===== src/rtl/uart_pkg.sv =====
// Shared types and defaults for the UART receive path.
package uart_pkg;

  typedef enum logic [1:0] {
    IDLE    = 2'd0,
    COLLECT = 2'd1,
    NOTIFY  = 2'd2,
    FLUSH   = 2'd3
  } rxb_state_t;

  localparam int UART_DATA_W     = 8;
  localparam int UART_OVERSAMPLE = 16;
  // Ten bit times of silence at the oversampled rate.
  localparam int RX_TIMEOUT      = 10 * UART_OVERSAMPLE;

endpackage


===== src/rtl/uart_rx_fifo.sv =====
// First-word-fall-through byte FIFO for the RX buffer controller.
// push/pop arrive already qualified; flush clears pointers and level.
module uart_rx_fifo #(
  parameter  int DEPTH  = 8,
  parameter  int DATA_W = 8,
  localparam int AW     = $clog2(DEPTH),
  localparam int LW     = $clog2(DEPTH) + 1
) (
  input  logic              rx_clk,
  input  logic              rst_n,
  input  logic              flush,
  input  logic              push,
  input  logic              pop,
  input  logic [DATA_W-1:0] wr_data,
  output logic [DATA_W-1:0] rd_data,
  output logic [LW-1:0]     level,
  output logic              full,
  output logic              empty
);

  localparam logic [LW-1:0] DEPTH_L = LW'(DEPTH);

  logic [DATA_W-1:0] mem [DEPTH];
  logic [AW-1:0]     wr_ptr;
  logic [AW-1:0]     rd_ptr;

  always_ff @(posedge rx_clk or negedge rst_n) begin
    if (!rst_n) begin
      wr_ptr <= '0;
      rd_ptr <= '0;
      level  <= '0;
    end else if (flush) begin
      wr_ptr <= '0;
      rd_ptr <= '0;
      level  <= '0;
    end else begin
      if (push) wr_ptr <= wr_ptr + 1'b1;
      if (pop)  rd_ptr <= rd_ptr + 1'b1;
      if (push && !pop)      level <= level + 1'b1;
      else if (pop && !push) level <= level - 1'b1;
    end
  end

  // Storage is reset so the head reads 0x00 before the first byte.
  always_ff @(posedge rx_clk or negedge rst_n) begin
    if (!rst_n) begin
      for (int i = 0; i < DEPTH; i++) mem[i] <= '0;
    end else if (push && !flush) begin
      mem[wr_ptr] <= wr_data;
    end
  end

  assign rd_data = mem[rd_ptr];
  assign full    = (level == DEPTH_L);
  assign empty   = (level == '0);

endmodule


===== src/rtl/uart_rx_buf_ctrl.sv =====
// RX buffer controller: queues received bytes, streams them out, and
// raises irq on level threshold, idle timeout or overrun.
module uart_rx_buf_ctrl import uart_pkg::*; #(
  parameter  int DEPTH   = 8,
  parameter  int DATA_W  = UART_DATA_W,
  parameter  int TIMEOUT = RX_TIMEOUT,
  localparam int LW      = $clog2(DEPTH) + 1
) (
  input  logic              rx_clk,
  input  logic              rst_n,
  input  logic              rx_en,
  input  logic              wr_en_i,
  input  logic [DATA_W-1:0] data_i,
  output logic [DATA_W-1:0] m_data,
  output logic              m_valid,
  input  logic              m_ready,
  input  logic [LW-1:0]     thresh,
  output logic [LW-1:0]     level,
  input  logic              flush,
  input  logic              clr_overrun,
  output logic              overrun,
  output logic              irq
);

  localparam int            TW    = $clog2(TIMEOUT + 1);
  localparam logic [TW-1:0] T_MAX = TW'(TIMEOUT);

  rxb_state_t    state;
  rxb_state_t    state_nxt;
  logic [TW-1:0] timer;
  logic          full;
  logic          empty;
  logic          push;
  logic          pop;
  logic          accept;
  logic          ovr_set;
  logic          overrun_nxt;
  logic          timeout_hit;
  logic          lvl_hit;

  assign m_valid = !empty && (state != FLUSH);
  assign pop     = m_valid && m_ready && !flush;
  assign accept  = wr_en_i && rx_en && !flush;
  // A full FIFO still takes a byte when the head leaves in the same cycle.
  assign push    = accept && (!full || pop);
  assign ovr_set = accept && full && !pop;

  uart_rx_fifo #(
    .DEPTH  (DEPTH),
    .DATA_W (DATA_W)
  ) u_fifo (
    .rx_clk  (rx_clk),
    .rst_n   (rst_n),
    .flush   (flush),
    .push    (push),
    .pop     (pop),
    .wr_data (data_i),
    .rd_data (m_data),
    .level   (level),
    .full    (full),
    .empty   (empty)
  );

  always_ff @(posedge rx_clk or negedge rst_n) begin
    if (!rst_n) begin
      timer <= '0;
    end else if (push || pop || flush || empty) begin
      timer <= '0;
    end else if (!timeout_hit) begin
      timer <= timer + 1'b1;
    end
  end

  assign timeout_hit = (timer == T_MAX);
  assign lvl_hit     = (thresh != '0) && (level >= thresh);
  assign overrun_nxt = ovr_set | (overrun & ~clr_overrun);

  // Decisions use the registered level/timer, so alerts lag by one edge.
  always_comb begin
    state_nxt = state;
    if (flush) begin
      state_nxt = FLUSH;
    end else begin
      case (state)
        IDLE:    if (!empty) state_nxt = COLLECT;
        COLLECT: begin
          if (empty)                       state_nxt = IDLE;
          else if (lvl_hit || timeout_hit) state_nxt = NOTIFY;
        end
        NOTIFY:  begin
          if (empty)                         state_nxt = IDLE;
          else if (!lvl_hit && !timeout_hit) state_nxt = COLLECT;
        end
        FLUSH:   state_nxt = IDLE;
        default: state_nxt = IDLE;
      endcase
    end
  end

  always_ff @(posedge rx_clk or negedge rst_n) begin
    if (!rst_n) begin
      state   <= IDLE;
      overrun <= 1'b0;
      irq     <= 1'b0;
    end else begin
      state   <= state_nxt;
      overrun <= overrun_nxt;
      irq     <= (state_nxt == NOTIFY) || overrun_nxt;
    end
  end

endmodule


===== config.mk =====
export PLATFORM = asap7
export DESIGN_NAME = uart_rx_buf_ctrl
export DESIGN_NICKNAME = d
export VERILOG_FILES = /design/src/rtl/uart_pkg.sv /design/src/rtl/uart_rx_fifo.sv /design/src/rtl/uart_rx_buf_ctrl.sv
export SDC_FILE = /design/constraint.sdc
export NUM_CORES = 1
export LEC_CHECK = 0
export ABC_AREA = 1
export BUFFER_PORTS_ARGS = -buffer_cell BUFx2_ASAP7_75t_R
export CORE_MARGIN = 1.5
export CORE_UTILIZATION = 39
export CORNER = BC
export CTS_BUF_LIST = BUFx8_ASAP7_75t_R
export DETAILED_ROUTE_END_ITERATION = 12
export PLACE_DENSITY = 0.56
export SLEW_MARGIN = 20
export SYNTH_ARGS = -nofsm -noshare
export SYNTH_HDL_FRONTEND = slang
export SYNTH_SLANG_ARGS = --single-unit

===== constraint.sdc =====
# times in ps, capacitances in fF
create_clock -name rx_clk -period 735 [get_ports rx_clk]
set_input_delay 220.5 -clock rx_clk [delete_from_list [all_inputs] [get_ports rx_clk]]
set_output_delay 220.5 -clock rx_clk [all_outputs]
set_load 2 [all_outputs]

==> impl_metrics.prom <==
# TYPE chip_impl_metric gauge
chip_impl_metric{name="route.final.wire_length",unit="um"} 1510
chip_impl_metric{name="cts-buffers-inserted",unit=""} 9
chip_impl_metric{name="grt.overflow.total",unit=""} 0
chip_impl_metric{name="latest_clock_arrival_within_the_worst_skew_pair",unit="ps"} 42
chip_impl_metric{name="comb_power_share",unit=""} 0.384
chip_impl_metric{name="hpwl",unit="um"} 1090
chip_impl_metric{name="final-hold-violation-count",unit=""} 0
chip_impl_metric{name="dr.pass1.iters",unit=""} 4
chip_impl_metric{name="timing.final.ws_setup",unit="ps"} 186
chip_impl_metric{name="placed_cell_area",unit="um^2"} 79.9
chip_impl_info{name="status",value="finished clean"} 1
chip_impl_metric{name="power_report.internal_total",unit="W"} 0.000349
chip_impl_metric{name="vdd_drop_max",unit="V"} 0.00169
chip_impl_info{name="cts_root_buf",value="BUFx8_ASAP7_75t_R"} 1
chip_impl_metric{name="syn_inst",unit=""} 507
chip_impl_info{name="hold_crit_path_type",value="flip-flop to flip-flop"} 1
chip_impl_metric{name="timing.slew.headroom",unit=""} 0.502
chip_impl_metric{name="ant_nets",unit=""} 0
chip_impl_metric{name="via_count",unit=""} 4750
chip_impl_metric{name="crit_required",unit="ps"} 515
chip_impl_info{name="crit_path_end_kind",value="primary output"} 1
chip_impl_info{name="biggest_area_consumer_among_synthesized_cells",value="DFFASRHQNx1_ASAP7_75t_R"} 1
chip_impl_metric{name="power-per-cell-area",unit="nW/um^2"} 6760
chip_impl_metric{name="path_max_fanout",unit=""} 19
chip_impl_metric{name="cts_sinks",unit=""} 86
chip_impl_metric{name="initial_core_util",unit=""} 0.396
chip_impl_metric{name="die-area",unit="um^2"} 278
chip_impl_metric{name="postCtsResizedCells",unit=""} 0
chip_impl_metric{name="detailedPlace.worstSlack",unit="ps"} 234
chip_impl_metric{name="placeableCoreArea",unit="um^2"} 184
chip_impl_metric{name="wirelength_m2",unit="um"} 651
chip_impl_metric{name="avgRoutedWirePerCell",unit="um"} 2.11
chip_impl_metric{name="num-nets-final",unit=""} 632
chip_impl_metric{name="syn-mean-instance-area",unit="um^2"} 0.144
chip_impl_metric{name="m4RoutedLength",unit="um"} 124
chip_impl_metric{name="place_congestion",unit=""} 0.572
chip_impl_metric{name="multiInputGateArea",unit="um^2"} 36.6
chip_impl_metric{name="netlist.area_leader.share",unit=""} 0.446
chip_impl_info{name="layout.cells.most_common_list",value="NOR2x1_ASAP7_75t_R, DFFASRHQNx1_ASAP7_75t_R, TIEHIx1_ASAP7_75t_R"} 1
chip_impl_metric{name="setup_viol",unit=""} 0
chip_impl_metric{name="net-switching-power",unit="W"} 0.000205
chip_impl_metric{name="design_area",unit="um^2"} 82.0
chip_impl_metric{name="antenna_cells_inserted",unit=""} 0
chip_impl_metric{name="die_h",unit="um"} 16.7
chip_impl_metric{name="synth_warnings",unit=""} 1
chip_impl_metric{name="grt_pass1_vias",unit=""} 4375
chip_impl_metric{name="clk_path_buf_depth",unit=""} 2
chip_impl_info{name="post_synth_main_area_contributors",value="DFFASRHQNx1_ASAP7_75t_R, NOR2x1_ASAP7_75t_R, OA21x2_ASAP7_75t_R"} 1
chip_impl_metric{name="report.power.total",unit="W"} 0.000554
chip_impl_metric{name="pin_count_of_the_biggest_net_entering_global_routing",unit=""} 48
chip_impl_metric{name="p_seq_frac",unit=""} 0.390
chip_impl_metric{name="post-route-min-period",unit="ps"} 549
chip_impl_info{name="synth_top_flop_cell",value="DFFASRHQNx1_ASAP7_75t_R"} 1
chip_impl_metric{name="cts_setup_buffers",unit=""} 0
chip_impl_info{name="clock_tree_from_tritoncts",value="done"} 1
chip_impl_metric{name="yosys_register_bits",unit=""} 86
chip_impl_metric{name="wp_data_arrival",unit="ps"} 328
chip_impl_metric{name="fillers",unit=""} 962
chip_impl_metric{name="maxCapViolations",unit=""} 0
chip_impl_metric{name="post_synth_instance_area",unit="um^2"} 73.0
chip_impl_metric{name="fin_clk_skew",unit="ps"} 2.23
chip_impl_info{name="path_class",value="flip-flop to primary output"} 1
chip_impl_metric{name="tightest_slew",unit="ps"} 159
chip_impl_metric{name="io-pin-count",unit=""} 34
chip_impl_metric{name="drv_slew",unit=""} 0
chip_impl_metric{name="avgViaCountPerCell",unit=""} 6.62
chip_impl_metric{name="finalCritPeriodShare",unit=""} 0.747
chip_impl_metric{name="h_tree_depth",unit=""} 3
chip_impl_metric{name="drive_gt1_frac",unit=""} 0.277
chip_impl_metric{name="post_synth_arst_share",unit=""} 1.00
chip_impl_metric{name="io_buffer_count",unit=""} 33
chip_impl_metric{name="die_width",unit="um"} 16.7
chip_impl_metric{name="leakage",unit="nW"} 42.2
chip_impl_metric{name="drc",unit=""} 0
chip_impl_metric{name="setup_tns",unit="ps"} 0
chip_impl_metric{name="clk_transition_reported_paths",unit="ps"} 14
chip_impl_metric{name="final.hold.worst_slack",unit="ps"} 39.5
chip_impl_metric{name="synth_seq_area_share",unit=""} 0.446
chip_impl_info{name="setup.worst_path.start_class",value="flip-flop"} 1
chip_impl_metric{name="switching_share",unit=""} 0.370
chip_impl_metric{name="clockPowerShare",unit=""} 0.226
chip_impl_metric{name="drt_iter0_drc",unit=""} 65
chip_impl_metric{name="synth_cell_types",unit=""} 33
chip_impl_metric{name="dr_wl_m3",unit="um"} 702
chip_impl_metric{name="grt_first_pass_wirelength",unit="um"} 2400
chip_impl_info{name="rsz0062_at_grt",value="no"} 1
chip_impl_metric{name="synthToLayoutAreaGrowth",unit="%"} 12.2
chip_impl_metric{name="core.rowCount",unit=""} 50
chip_impl_metric{name="final-seq-area",unit="um^2"} 32.6
chip_impl_metric{name="global_route.usage.total",unit=""} 0.0674
chip_impl_metric{name="fmax",unit="MHz"} 1820
chip_impl_metric{name="cts_hold_buffers",unit=""} 0
chip_impl_info{name="final_common_cell",value="NOR2x1_ASAP7_75t_R"} 1
## power by group through the flow
stage          Combinational [W]  Sequential [W]  Clock [W]
2_1_floorplan           0.000184        0.000210          0
3_3_place_gp            0.000212        0.000220          0
3_5_place_dp            0.000213        0.000220          0
4_1_cts                 0.000214        0.000216   0.000127
5_1_grt                 0.000224        0.000218   0.000132
6_report                0.000213        0.000216   0.000125
## sequential cells by signal, summed over array words and instances, names as in the netlist
signal and flops:
u_fifo.mem 64, irq 1, overrun 1, u_fifo.level 4
timer 8, state 2, u_fifo.wr_ptr 3, u_fifo.rd_ptr 3
## layer usage
layer	up-vias	track usage	share of wire
M1	1774	-	-
M4	27	0.0214	0.082
M3	229	0.124	0.46
M2	2720	0.168	0.43
M7	-	0	0
M5	0	0.0168	0.021
M6	0	0	0
## cell families after synthesis
family	after synthesis	synth area share
AND/OR/NAND/NOR	198	0.257
AO/OA/AOI/OAI	154	0.221
flip-flops	86	0.446
buffers and inverters	58	0.0519
XOR/XNOR	9	0.0198
adder cells (fa/ha/maj)	1	0.00280
other	1	0.000599
## through the flow
step | cells | utilization
4_1_cts | 717 | 0.444
3_3_place_gp | 701 | 0.433
3_5_place_dp | 701 | 0.433
6_report | 717 | 0.444
2_1_floorplan | 592 | -
5_1_grt | 717 | 0.444
## cells in the mapped netlist, drive strengths merged (6+ instances only)
| library cell | number |
|---|---|
| AOI21 | 19 |
| NOR2 | 138 |
| OAI21 | 15 |
| OR2 | 10 |
| BUF | 25 |
| OA211 | 6 |
| AND2 | 7 |
| INV | 33 |
| NAND2 | 29 |
| DFFASRHQN | 86 |
| OA21 | 63 |
| AO21 | 42 |
## critical path, cell delays in order, from the launching register on
cell                     delay (ps)
DFFASRHQNx1_ASAP7_75t_R          80
INVx1_ASAP7_75t_R                70
NOR2x1_ASAP7_75t_R               16
INVx1_ASAP7_75t_R                42
OA22x2_ASAP7_75t_R               26
AND3x1_ASAP7_75t_R               19
AOI21x1_ASAP7_75t_R               7
BUFx2_ASAP7_75t_R                19
## final timing paths
kind / startpoint / to / slack [ps] / depth (start not counted)
worst max-delay path: u_fifo.rd_ptr[0]$_DFFE_PN0P_ / m_data[0] / 186 / 7
worst min-delay path: u_fifo.mem[47]$_DFFE_PN0P_ / u_fifo.mem[47]$_DFFE_PN0P_ / 40 / 1
worst max register to register: u_fifo.level[1]$_DFFE_PN0P_ / u_fifo.mem[53]$_DFFE_PN0P_ / 472 / 7
worst min register to register: u_fifo.mem[47]$_DFFE_PN0P_ / u_fifo.mem[47]$_DFFE_PN0P_ / 40 / 1
max in group asynchronous: rst_n / u_fifo.mem[38]$_DFFE_PN0P_ / 421 / 2
min in group asynchronous: rst_n / timer[6]$_DFFE_PN0P_ / 197 / 1
## cell type report
type / instances / share of cell area
multi-input cells: 362 / 0.446
flip-flops and latches: 86 / 0.398
tie cells: 86 / 0.0459
well taps: 100 / 0.0356
repair buffers: 34 / 0.0304
clock buffers: 9 / 0.0192
inverters: 33 / 0.0189
clock inverters: 7 / 0.00587
Note: power is estimated with default switching activity, not from simulation.
